--- src/rtl/prog_loader_pkg.sv ---
// Shared definitions for the program loader: descriptor kinds, the opcode
// values the instruction decoder consumes, instruction field layouts and
// loader FSM states.
package prog_loader_pkg;

  // Descriptor kinds carried on in_kind; codes 10-15 are invalid.
  typedef enum logic [3:0] {
    KIND_RTYPE = 4'd0,
    KIND_LW    = 4'd1,
    KIND_SW    = 4'd2,
    KIND_BEQ   = 4'd3,
    KIND_BNE   = 4'd4,
    KIND_J     = 4'd5,
    KIND_ANDI  = 4'd6,
    KIND_ORI   = 4'd7,
    KIND_XORI  = 4'd8,
    KIND_ADDI  = 4'd9
  } kind_e;

  // Opcodes, identical to the decoder's table.
  localparam logic [5:0] OP_RTYPE = 6'b000000;
  localparam logic [5:0] OP_LW    = 6'b100011;
  localparam logic [5:0] OP_SW    = 6'b101011;
  localparam logic [5:0] OP_BEQ   = 6'b000100;
  localparam logic [5:0] OP_BNE   = 6'b000101;
  localparam logic [5:0] OP_J     = 6'b000010;
  localparam logic [5:0] OP_ANDI  = 6'b001100;
  localparam logic [5:0] OP_ORI   = 6'b001101;
  localparam logic [5:0] OP_XORI  = 6'b001110;
  localparam logic [5:0] OP_ADDI  = 6'b001000;

  // Field positions of the three instruction formats, MSB first.
  typedef struct packed {
    logic [5:0] op;
    logic [4:0] rs;
    logic [4:0] rt;
    logic [4:0] rd;
    logic [4:0] shamt;
    logic [5:0] funct;
  } r_fmt_t;

  typedef struct packed {
    logic [5:0]  op;
    logic [4:0]  rs;
    logic [4:0]  rt;
    logic [15:0] imm;
  } i_fmt_t;

  typedef struct packed {
    logic [5:0]  op;
    logic [25:0] target;
  } j_fmt_t;

  typedef enum logic [1:0] {
    ST_IDLE = 2'd0,
    ST_LOAD = 2'd1,
    ST_DONE = 2'd2
  } state_e;

endpackage

--- src/rtl/prog_loader_encoder.sv ---
// Combinational instruction encoder: descriptor kind plus fields to a
// 32-bit machine word, with a flag telling whether the kind is legal.
module instr_encoder
  import prog_loader_pkg::*;
(
  input  logic [3:0]  kind,
  input  logic [4:0]  rs,
  input  logic [4:0]  rt,
  input  logic [4:0]  rd,
  input  logic [4:0]  shamt,
  input  logic [5:0]  funct,
  input  logic [15:0] imm,
  input  logic [25:0] target,
  output logic [31:0] word,
  output logic        valid
);

  logic [5:0] op;
  logic       is_r;
  logic       is_j;

  // Select opcode and format from the kind, then pack the matching layout.
  always_comb begin
    op    = OP_RTYPE;
    is_r  = 1'b0;
    is_j  = 1'b0;
    valid = 1'b1;
    word  = '0;
    case (kind)
      KIND_RTYPE: begin op = OP_RTYPE; is_r = 1'b1; end
      KIND_LW:    op = OP_LW;
      KIND_SW:    op = OP_SW;
      KIND_BEQ:   op = OP_BEQ;
      KIND_BNE:   op = OP_BNE;
      KIND_J:     begin op = OP_J; is_j = 1'b1; end
      KIND_ANDI:  op = OP_ANDI;
      KIND_ORI:   op = OP_ORI;
      KIND_XORI:  op = OP_XORI;
      KIND_ADDI:  op = OP_ADDI;
      default:    valid = 1'b0;
    endcase
    if (!valid)
      word = '0;
    else if (is_r)
      word = r_fmt_t'{op: op, rs: rs, rt: rt, rd: rd, shamt: shamt, funct: funct};
    else if (is_j)
      word = j_fmt_t'{op: op, target: target};
    else
      word = i_fmt_t'{op: op, rs: rs, rt: rt, imm: imm};
  end

endmodule

--- src/rtl/prog_loader.sv ---
// Program loader: accepts instruction descriptors over a valid/ready
// handshake, encodes them and writes them to consecutive imem words.
// Optional feature macro: PROG_LOADER_CHECKSUM_EN adds a running XOR
// checksum output of all words written in the current session.
module prog_loader
  import prog_loader_pkg::*;
#(
  parameter int ADDR_W = 8,
  parameter int DEPTH  = 256,
  parameter int BASE   = 0
) (
  input  logic              clk,
  input  logic              rst_n,
  input  logic              start,
  input  logic              in_valid,
  output logic              in_ready,
  input  logic              in_last,
  input  logic [3:0]        in_kind,
  input  logic [4:0]        in_rs,
  input  logic [4:0]        in_rt,
  input  logic [4:0]        in_rd,
  input  logic [4:0]        in_shamt,
  input  logic [5:0]        in_funct,
  input  logic [15:0]       in_imm,
  input  logic [25:0]       in_target,
  output logic              imem_we,
  output logic [ADDR_W-1:0] imem_addr,
  output logic [31:0]       imem_wdata,
  output logic              busy,
  output logic              done,
  output logic [ADDR_W:0]   count,
  output logic              err_kind,
  output logic              ovf
`ifdef PROG_LOADER_CHECKSUM_EN
  ,
  output logic [31:0]       checksum
`endif
);

  localparam logic [ADDR_W:0]   DEPTH_C = (ADDR_W + 1)'(DEPTH);
  localparam logic [ADDR_W-1:0] BASE_C  = ADDR_W'(BASE);

  state_e            state_q, state_d;
  logic [ADDR_W-1:0] addr_q;
  logic [31:0]       enc_word;
  logic              enc_valid;
  logic              accept;
  logic              start_go;
  logic              last_slot;

  instr_encoder u_enc (
    .kind   (in_kind),
    .rs     (in_rs),
    .rt     (in_rt),
    .rd     (in_rd),
    .shamt  (in_shamt),
    .funct  (in_funct),
    .imm    (in_imm),
    .target (in_target),
    .word   (enc_word),
    .valid  (enc_valid)
  );

  assign in_ready  = (state_q == ST_LOAD) && (count < DEPTH_C);
  assign accept    = in_valid && in_ready;
  assign start_go  = start && (state_q != ST_LOAD);
  assign last_slot = (count == DEPTH_C - 1'b1);
  assign busy      = (state_q == ST_LOAD);
  assign done      = (state_q == ST_DONE);

  // State register.
  always_ff @(posedge clk or negedge rst_n) begin
    if (!rst_n) state_q <= ST_IDLE;
    else        state_q <= state_d;
  end

  // Next state: a session ends on in_last or when the final slot is written.
  always_comb begin
    state_d = state_q;
    case (state_q)
      ST_IDLE, ST_DONE: if (start) state_d = ST_LOAD;
      ST_LOAD: if (accept && (in_last || (enc_valid && last_slot))) state_d = ST_DONE;
      default: state_d = ST_IDLE;
    endcase
  end

  // Write port, address/count tracking and sticky session flags.
  always_ff @(posedge clk or negedge rst_n) begin
    if (!rst_n) begin
      imem_we    <= 1'b0;
      imem_addr  <= '0;
      imem_wdata <= '0;
      addr_q     <= '0;
      count      <= '0;
      err_kind   <= 1'b0;
      ovf        <= 1'b0;
    end else begin
      imem_we <= 1'b0;
      if (start_go) begin
        addr_q   <= BASE_C;
        count    <= '0;
        err_kind <= 1'b0;
        ovf      <= 1'b0;
      end else if (accept) begin
        if (enc_valid) begin
          imem_we    <= 1'b1;
          imem_addr  <= addr_q;
          imem_wdata <= enc_word;
          addr_q     <= addr_q + 1'b1;
          count      <= count + 1'b1;
          if (!in_last && last_slot) ovf <= 1'b1;
        end else begin
          err_kind <= 1'b1;
        end
      end
    end
  end

`ifdef PROG_LOADER_CHECKSUM_EN
  // Running XOR of every word written since the last start.
  always_ff @(posedge clk or negedge rst_n) begin
    if (!rst_n)                   checksum <= '0;
    else if (start_go)            checksum <= '0;
    else if (accept && enc_valid) checksum <= checksum ^ enc_word;
  end
`endif

endmodule
--- config.mk ---
export PLATFORM = ihp-sg13g2
export DESIGN_NAME = prog_loader
export DESIGN_NICKNAME = d
export VERILOG_FILES = /design/src/rtl/prog_loader_pkg.sv /design/src/rtl/prog_loader_encoder.sv /design/src/rtl/prog_loader.sv
export SDC_FILE = /design/constraint.sdc
export NUM_CORES = 1
export LEC_CHECK = 0
export BUFFER_PORTS_ARGS = -buffer_cell sg13g2_buf_4
export CAP_MARGIN = 20
export CORE_MARGIN = 20
export CORE_UTILIZATION = 41
export CTS_CLUSTER_SIZE = 4
export DETAILED_ROUTE_END_ITERATION = 12
export PLACE_DENSITY = 0.76
export SETUP_SLACK_MARGIN = 0.3
export SKIP_LAST_GASP = 1
export SLEW_MARGIN = 40
export SYNTH_ARGS = -nofsm -noshare
export SYNTH_HDL_FRONTEND = slang
export SYNTH_SLANG_ARGS = --single-unit
--- constraint.sdc ---
create_clock -name clk -period 2.2 [get_ports clk]
set_clock_uncertainty 0.15 [all_clocks]
set_input_delay 0.11 -clock clk [delete_from_list [all_inputs] [get_ports clk]]
set_output_delay 0.11 -clock clk [all_outputs]
set_load 0.005 [all_outputs]
==> run summary, run 1 <==
Status -> finished, violations left
Failing checks -> max-fanout violations
Clk Latency, worst-skew pair -> 0.33 ns
Initial Util -> 42.3%
Netlist Area Pre-Place -> 5970 um^2
Worst path max stage delay -> 0.39 ns
Mapped Cells -> 306
Tot GR Track Use -> 8.78%
Slew HR -> 85.5%
Seq/Total Area, Yosys -> 50.1%
Largest net degree at the start of global routing -> 17
Top delay family on crit path -> buffers and inverters
Synth Warn # -> 1
Total CTS buffers -> 17
Die Ht -> 161 um
Initial antenna violation count -> 0
Fmax -> 0.549 GHz
VDD IR max -> 4.90 mV
# setup viols final -> 0
Final Hold Fails -> 0
Slowest cell on the critical path -> dlygate4sd3_1
CTS tree -> done
Leak -> 0.395 uW
Sink Count -> 61
Final WL -> 16.5 mm
Worst setup EP type -> register
Routed Metal3 length -> 7.63 mm
Antenna cells -> 0
Period utilization -> 82.7%
Metal4 WL -> 315 um
Worst path required time -> 2.26 ns
Top sig layer -> Metal4
Die W -> 161 um
FF+latch count, synth -> 61
Iter 0 DRT Violations -> 234
Cell Rows -> 31
Power Dens Cells -> 435 nW/um^2
Crit-path max FO -> 8
Die ar. -> 25800 um^2
Tap Cells -> 0
Worst Max-Slew Pin Slew -> 0.365 ns
Vias per std cell -> 5.66
DRT Metal2 WL -> 8.57 mm
DR DRC count -> 0
WHS Endpoint -> imem_wdata[31]
GPL Wtd Cong -> 0.620
Most used cell, CP -> dlygate4sd3_1
Min Tclk post-route -> 1.82 ns
Post-detail-place hpwl -> 11.2 mm
Yosys cell types -> 33
Reg2Reg Capture Point -> ovf
R2r setup slk -> 0.45 ns
WHS -> 0.0412 ns
Worst-path clk slew -> 0.03 ns
H-tree levels -> 4
Hold Crit Class -> input pin to register
Setup TNS -> 0 ns
Share of post-route cells with drive strength above 1 -> 27.7%
Worst Hold Depth -> 4
Port Buffer Count -> 130
CP Buf/Inv Count -> 5
Post-synthesis net count -> 383
GRT Residual Overflow -> 0
CP Launch Type -> input pin
Hold path startpoint -> in_kind[3]
# nets final -> 628
WS Path Type -> input pin to register
Core area -> 14100 um^2
Detailed Routing Iterations Pass 1 -> 4
Area growth syn-to-layout -> 59.8%
Number of global-route vias before repair -> 3487
Slew Limit Fails -> 0
Clk Tree Root Cell -> buf_4
Worst r2r src -> state_q[1]
Avg WL per Cell -> 29.9 um
Avg Synthesized Cell Area -> 19.5 um^2
Via count -> 3127
Top_reg_cell synth -> dfrbpq_1
Worst endpoint data arrival time -> 1.88 ns
Pins over their fanout limit -> 1
Worst-path cell chain -> dlygate4sd3_1, buf_4, nor2b_1, nand3_1, buf_2, buf_1, mux2_1, dlygate4sd3_1, a21o_1
Clk buf depth -> 2
Final ANT Viol Nets -> 0
Maxcap violations -> 0
R2R depth -> 8
RSZ-0062 raised after global routing -> no
# IOs -> 132
First-pass GRT wire length -> 25.1 mm
registers in the layout (all words and copies together), names as in the netlist:
| register | flops |
|---|---|
| count | 9 |
| err_kind | 1 |
| imem_we | 1 |
| imem_wdata | 31 |
| state_q | 2 |
| ovf | 1 |
| imem_addr | 8 |
| addr_q | 8 |
where the power goes:
part | switching, uW | total, uW | internal, uW
clock | 314 | 865 | 551
combinational | 416 | 1170 | 751
sequential | 152 | 2110 | 1960
total | 881 | 4150 | 3260
cell families (layout without fill, tap and decap cells):
kind of cell           count (synthesis)  count (layout)  synth area share (%)
AND/OR/NAND/NOR                       99              99                  15.7
XOR/XNOR                               6               6                  1.46
other                                  1               1                 0.122
multiplexers                          59              59                  17.9
flip-flops                            61              61                  50.1
AO/OA/AOI/OAI                         53              53                  9.39
buffers and inverters                 27             273                  5.32
final cells by class:
| class | instances | area, um^2 |
|---|---|---|
| multi-input combinational | 217 | 2660 |
| clock buffer | 17 | 392 |
| fill | 589 | 4580 |
| tie | 1 | 7.26 |
| sequential | 61 | 2990 |
| clock inverter | 3 | 16.3 |
| timing repair buffer | 245 | 3420 |
| inverter | 8 | 49.0 |
Yosys cell counts, types with 3 or more instances:
library cell,n,area (um^2)
nand4_1,8,87.1
nand2b_1,5,45.4
o21ai_1,19,172
nor2_1,19,138
buf_8,5,118
mux2_1,59,1070
xnor2_1,3,43.5
or4_1,3,43.5
buf_1,5,36.3
xor2_1,3,43.5
dfrbpq_1,61,2990
a21oi_1,13,118
buf_4,6,87.1
nor4_1,3,32.7
a221oi_1,3,43.5
nand3_1,10,90.7
a21o_1,17,216
nor2b_1,5,45.4
nand2_1,12,87.1
inv_1,7,38.1
or3_1,7,88.9
and2_1,18,163
buf_2,3,27.2
cells in the final DEF, fill, tap and decap left out, drive strengths merged, types with 4 or more instances in the layout:
master / instances
a21o: 17
a21oi: 13
and2: 18
buf: 185
dfrbpq: 61
dlygate4sd3: 77
inv: 11
mux2: 59
nand2: 12
nand2b: 5
nand3: 10
nand4: 8
nor2: 20
nor2b: 5
nor4: 4
o21ai: 19
or3: 7
repair_timing:
item / 4_1_cts / 5_1_grt
hold buffers: 77 / 0
gates resized for setup: 0 / 2
setup endpoints to repair: 0 / 18
endpoints found under the hold margin: 41 / 0
setup buffers: 0 / 1
metal layers:
layer	track usage, %	up-vias
Metal1	-	1619
Metal2	21.1	1454
Metal3	14.5	54
Metal4	0.334	0
Metal5	0	-
stage by stage:
stage / util, % / setup WS (ns) / power [uW] / instance area, um^2 / cells
after floorplan: - / 0.924 / 2570 / 5970 / 306
after global placement: 55.7 / 0.431 / 3160 / 7860 / 454
after detailed placement: 55.7 / 0.355 / 3180 / 7860 / 454
after CTS: 67.5 / 0.316 / 4150 / 9520 / 551
after global routing: 67.6 / 0.308 / 4340 / 9540 / 552
final: 67.6 / 0.380 / 4150 / 9540 / 552
worst register-to-register path: stages, from the launching register on:
cell           delay [ns]
dfrbpq_1             0.18
nand2b_2             0.15
inv_1                0.11
buf_1                0.15
buf_1                0.17
nor2_1               0.14
or2_1                0.13
o21ai_1              0.08
dlygate4sd3_1        0.38
worst max-delay path by stage:
stage                           from              to  slack [ns]  depth (start not counted)
after floorplan           in_kind[1]   imem_wdata[3]        0.92                          8
after global placement    state_q[0]       addr_q[7]        0.43                          9
after detailed placement  state_q[0]       addr_q[7]        0.35                          9
after CTS                 in_kind[0]  imem_wdata[16]        0.32                          9
after global routing      state_q[0]             ovf        0.31                          8
final                     in_kind[0]   imem_wdata[9]        0.38                          9
No activity file was read; power rests on OpenSTA's default activity.
==> inputs of run 2 (changes only) <==
==> constraint.sdc (replaced) <==
create_clock -name clk -period 1.9 [get_ports clk]
set_clock_uncertainty 0.15 [all_clocks]
set_input_delay 0.095 -clock clk [delete_from_list [all_inputs] [get_ports clk]]
set_output_delay 0.095 -clock clk [all_outputs]
set_load 0.005 [all_outputs]
==> run 2 against run 1 <==
Count of clock-buffer cells in the layout unchanged. Critical path type unchanged. The run still ends with max-fanout violations unresolved. Core utilization increased by 0.064 points. Routed wire length increased by 5.0%. Worst setup slack about the same. Non-clock buffer count unchanged. Global-route usage increased by 0.38 points.
==> run summary, run 2 (synthesis results as in run 1) <==
Avg WL per Cell -> 31.4 um (was 29.9 um)
Final Hold Fails -> 0 (unchanged)
Worst-path clk slew -> 0.03 ns (about the same)
CTS tree -> done (unchanged)
Iter 0 DRT Violations -> 172 (was 234)
Placed instance area -> 7870 um^2 (was 7860 um^2)
Most frequent cells in the layout -> buf_4 (133), dlygate4sd3_1 (74), dfrbpq_1 (61), mux2_1 (59), buf_1 (33) (was buf_4 (131), dlygate4sd3_1 (77), dfrbpq_1 (61), mux2_1 (59), buf_1 (36))
R2r setup slk -> 0.39 ns (was 0.45 ns)
Tot GR Track Use -> 9.15% (was 8.78%)
H-tree levels -> 4 (unchanged)
Clk Latency, worst-skew pair -> 0.33 ns (about the same)
Leak -> 0.397 uW (was 0.395 uW)
Min Tclk post-route -> 1.52 ns
# nets final -> 628 (unchanged)
Maxcap violations -> 0 (unchanged)
Worst Max-Slew Pin Slew -> 0.465 ns (was 0.365 ns)
Die Ht -> 161 um (unchanged)
Failing checks -> max-fanout violations (unchanged)
Total CTS buffers -> 17 (unchanged)
Worst setup EP type -> register (unchanged)
Filler cell count -> 586 (was 589)
Commonest non-fill, non-tap cell in the layout -> buf_4 (unchanged)
Period utilization -> 80.0%
Fin cells -> 552 (unchanged)
Largest Register -> imem_wdata (unchanged)
Vias per std cell -> 6.02 (was 5.66)
Hold Crit Class -> input pin to register (unchanged)
Final ANT Viol Nets -> 0 (unchanged)
Port Buffer Count -> 130 (unchanged)
Slowest cell on the critical path -> dlygate4sd3_1 (unchanged)
Setup TNS -> 0 ns (unchanged)
Antenna cells -> 0 (unchanged)
Max reg flops -> 31 (unchanged)
Initial Util -> 42.3% (unchanged)
Worst path max stage delay -> 0.40 ns (was 0.39 ns)
Core area -> 14100 um^2 (unchanged)
Largest regs -> imem_wdata (31), count (9) (unchanged)
Core Util, Final -> 67.6% (about the same)
Cell Rows -> 31 (unchanged)
Power Dens Cells -> 508 nW/um^2 (was 435 nW/um^2)
Share of post-route cells with drive strength above 1 -> 28.8% (was 27.7%)
Fin area -> 9550 um^2 (was 9540 um^2)
Number of global-route vias before repair -> 3475 (was 3487)
Final WL -> 17.3 mm (was 16.5 mm)
VDD IR max -> 10.0 mV (was 4.90 mV)
Fmax -> 0.658 GHz
Register area -> 2990 um^2 (unchanged)
DR DRC count -> 0 (unchanged)
Status -> finished, violations left (unchanged)
Worst path required time -> 1.97 ns (was 2.26 ns)
Die ar. -> 25800 um^2 (unchanged)
Pins over their fanout limit -> 1 (unchanged)
GPL Wtd Cong -> 0.630 (was 0.620)
RSZ-0062 raised after global routing -> yes (was no)
Clk Tree Root Cell -> buf_4 (unchanged)
Largest net degree at the start of global routing -> 17 (unchanged)
Initial antenna violation count -> 0 (unchanged)
Clk buf depth -> 2 (unchanged)
First-pass GRT wire length -> 26.1 mm (was 25.1 mm)
Area growth syn-to-layout -> 59.9% (was 59.8%)
Worst-path cell chain -> dlygate4sd3_1, buf_4, nor2b_2, nand3_1, buf_4, mux2_1, dlygate4sd3_1, a21o_1 (was dlygate4sd3_1, buf_4, nor2b_1, nand3_1, buf_2, buf_1, mux2_1, dlygate4sd3_1, a21o_1)
Area of the multi-input gates -> 2670 um^2 (was 2660 um^2)
Tap Cells -> 0 (unchanged)
Via count -> 3324 (was 3127)
Placed cell count -> 455 (was 454)
Detailed Routing Iterations Pass 1 -> 4 (unchanged)
Post-detail-place hpwl -> 11.5 mm (was 11.2 mm)
Slew HR -> 81.5% (was 85.5%)
Sink Count -> 61 (unchanged)
Die W -> 161 um (unchanged)
Worst endpoint data arrival time -> 1.59 ns (was 1.88 ns)
Slew Limit Fails -> 0 (unchanged)
CP Buf/Inv Count -> 4 (was 5)
WS Path Type -> input pin to register (unchanged)
# IOs -> 132 (unchanged)
Crit-path max FO -> 8 (unchanged)
# setup viols final -> 0 (unchanged)
GRT Residual Overflow -> 0 (unchanged)
CP Launch Type -> input pin (unchanged)
Top delay family on crit path -> buffers and inverters (unchanged)
-- run 2: cell types whose count changed in the layout (fill, tap and decap cells not counted), sizes merged --
cell,change
dlygate4sd3,-3
dlygate4sd2,+1
buf,+2
-- run 2: cell type report --
cell class	count	share of cell area [%]
repair buffers	245	35.9
flip-flops and latches	61	31.3
multi-input cells	217	28.0
clock buffers	17	4.10
inverters	8	0.513
clock inverters	3	0.171
tie cells	1	0.0760
-- run 2: per-layer routing --
layer	part of all wire [%]	GRT usage, %	routed length [um]	up-vias
Metal5	0	0	0	-
Metal4	2.3	0	401	0
Metal3	47	14.9	8150	91
Metal2	51	22.6	8780	1601
Metal1	-	-	-	1632
-- run 2: final timing paths --
| kind | startpoint | to | cells after the start |
|---|---|---|---|
| worst min-delay path | in_kind[2] | imem_wdata[12] | 4 |
| worst max register to register | state_q[0] | imem_wdata[27] | 6 |
| max in group asynchronous | rst_n | imem_addr[1] | 5 |
| min in group asynchronous | rst_n | imem_wdata[11] | 2 |
| worst min register to register | ovf | ovf | 2 |
| worst max-delay path | in_kind[0] | imem_wdata[12] | 8 |
-- run 2: what timing repair did --
action / CTS / global route
cloned: 0 / 0
setup buffers: 1 / 1
hold buffers: 75 / 0
resized for setup: 0 / 6
endpoints found under the setup margin: 1 / 6
endpoints found under the hold margin: 46 / 0
-- run 2: report_power, final --
group / switching [uW] / internal, uW
combinational: 521 / 874
clock: 370 / 638
sequential: 178 / 2270
total: 1070 / 3780
-- run 2: metrics by stage --
stage          worst slack, ns  hold WS, ns  power [uW]
3_3_place_gp             0.322        0.140        3660
4_1_cts                  0.315       0.0237        4830
2_1_floorplan            0.633       0.0420        2970
3_5_place_dp             0.210        0.139        3700
5_1_grt                  0.294       0.0353        5070
6_report                 0.380       0.0441        4850
-- run 2: worst register-to-register path, delay by kind of cell, from the launching register on --
| family | cells | stage delay (ns) |
|---|---|---|
| compound gates | 2 | 0.25 |
| buf+inv | 2 | 0.53 |
| flops | 1 | 0.20 |
| simple gates | 2 | 0.28 |
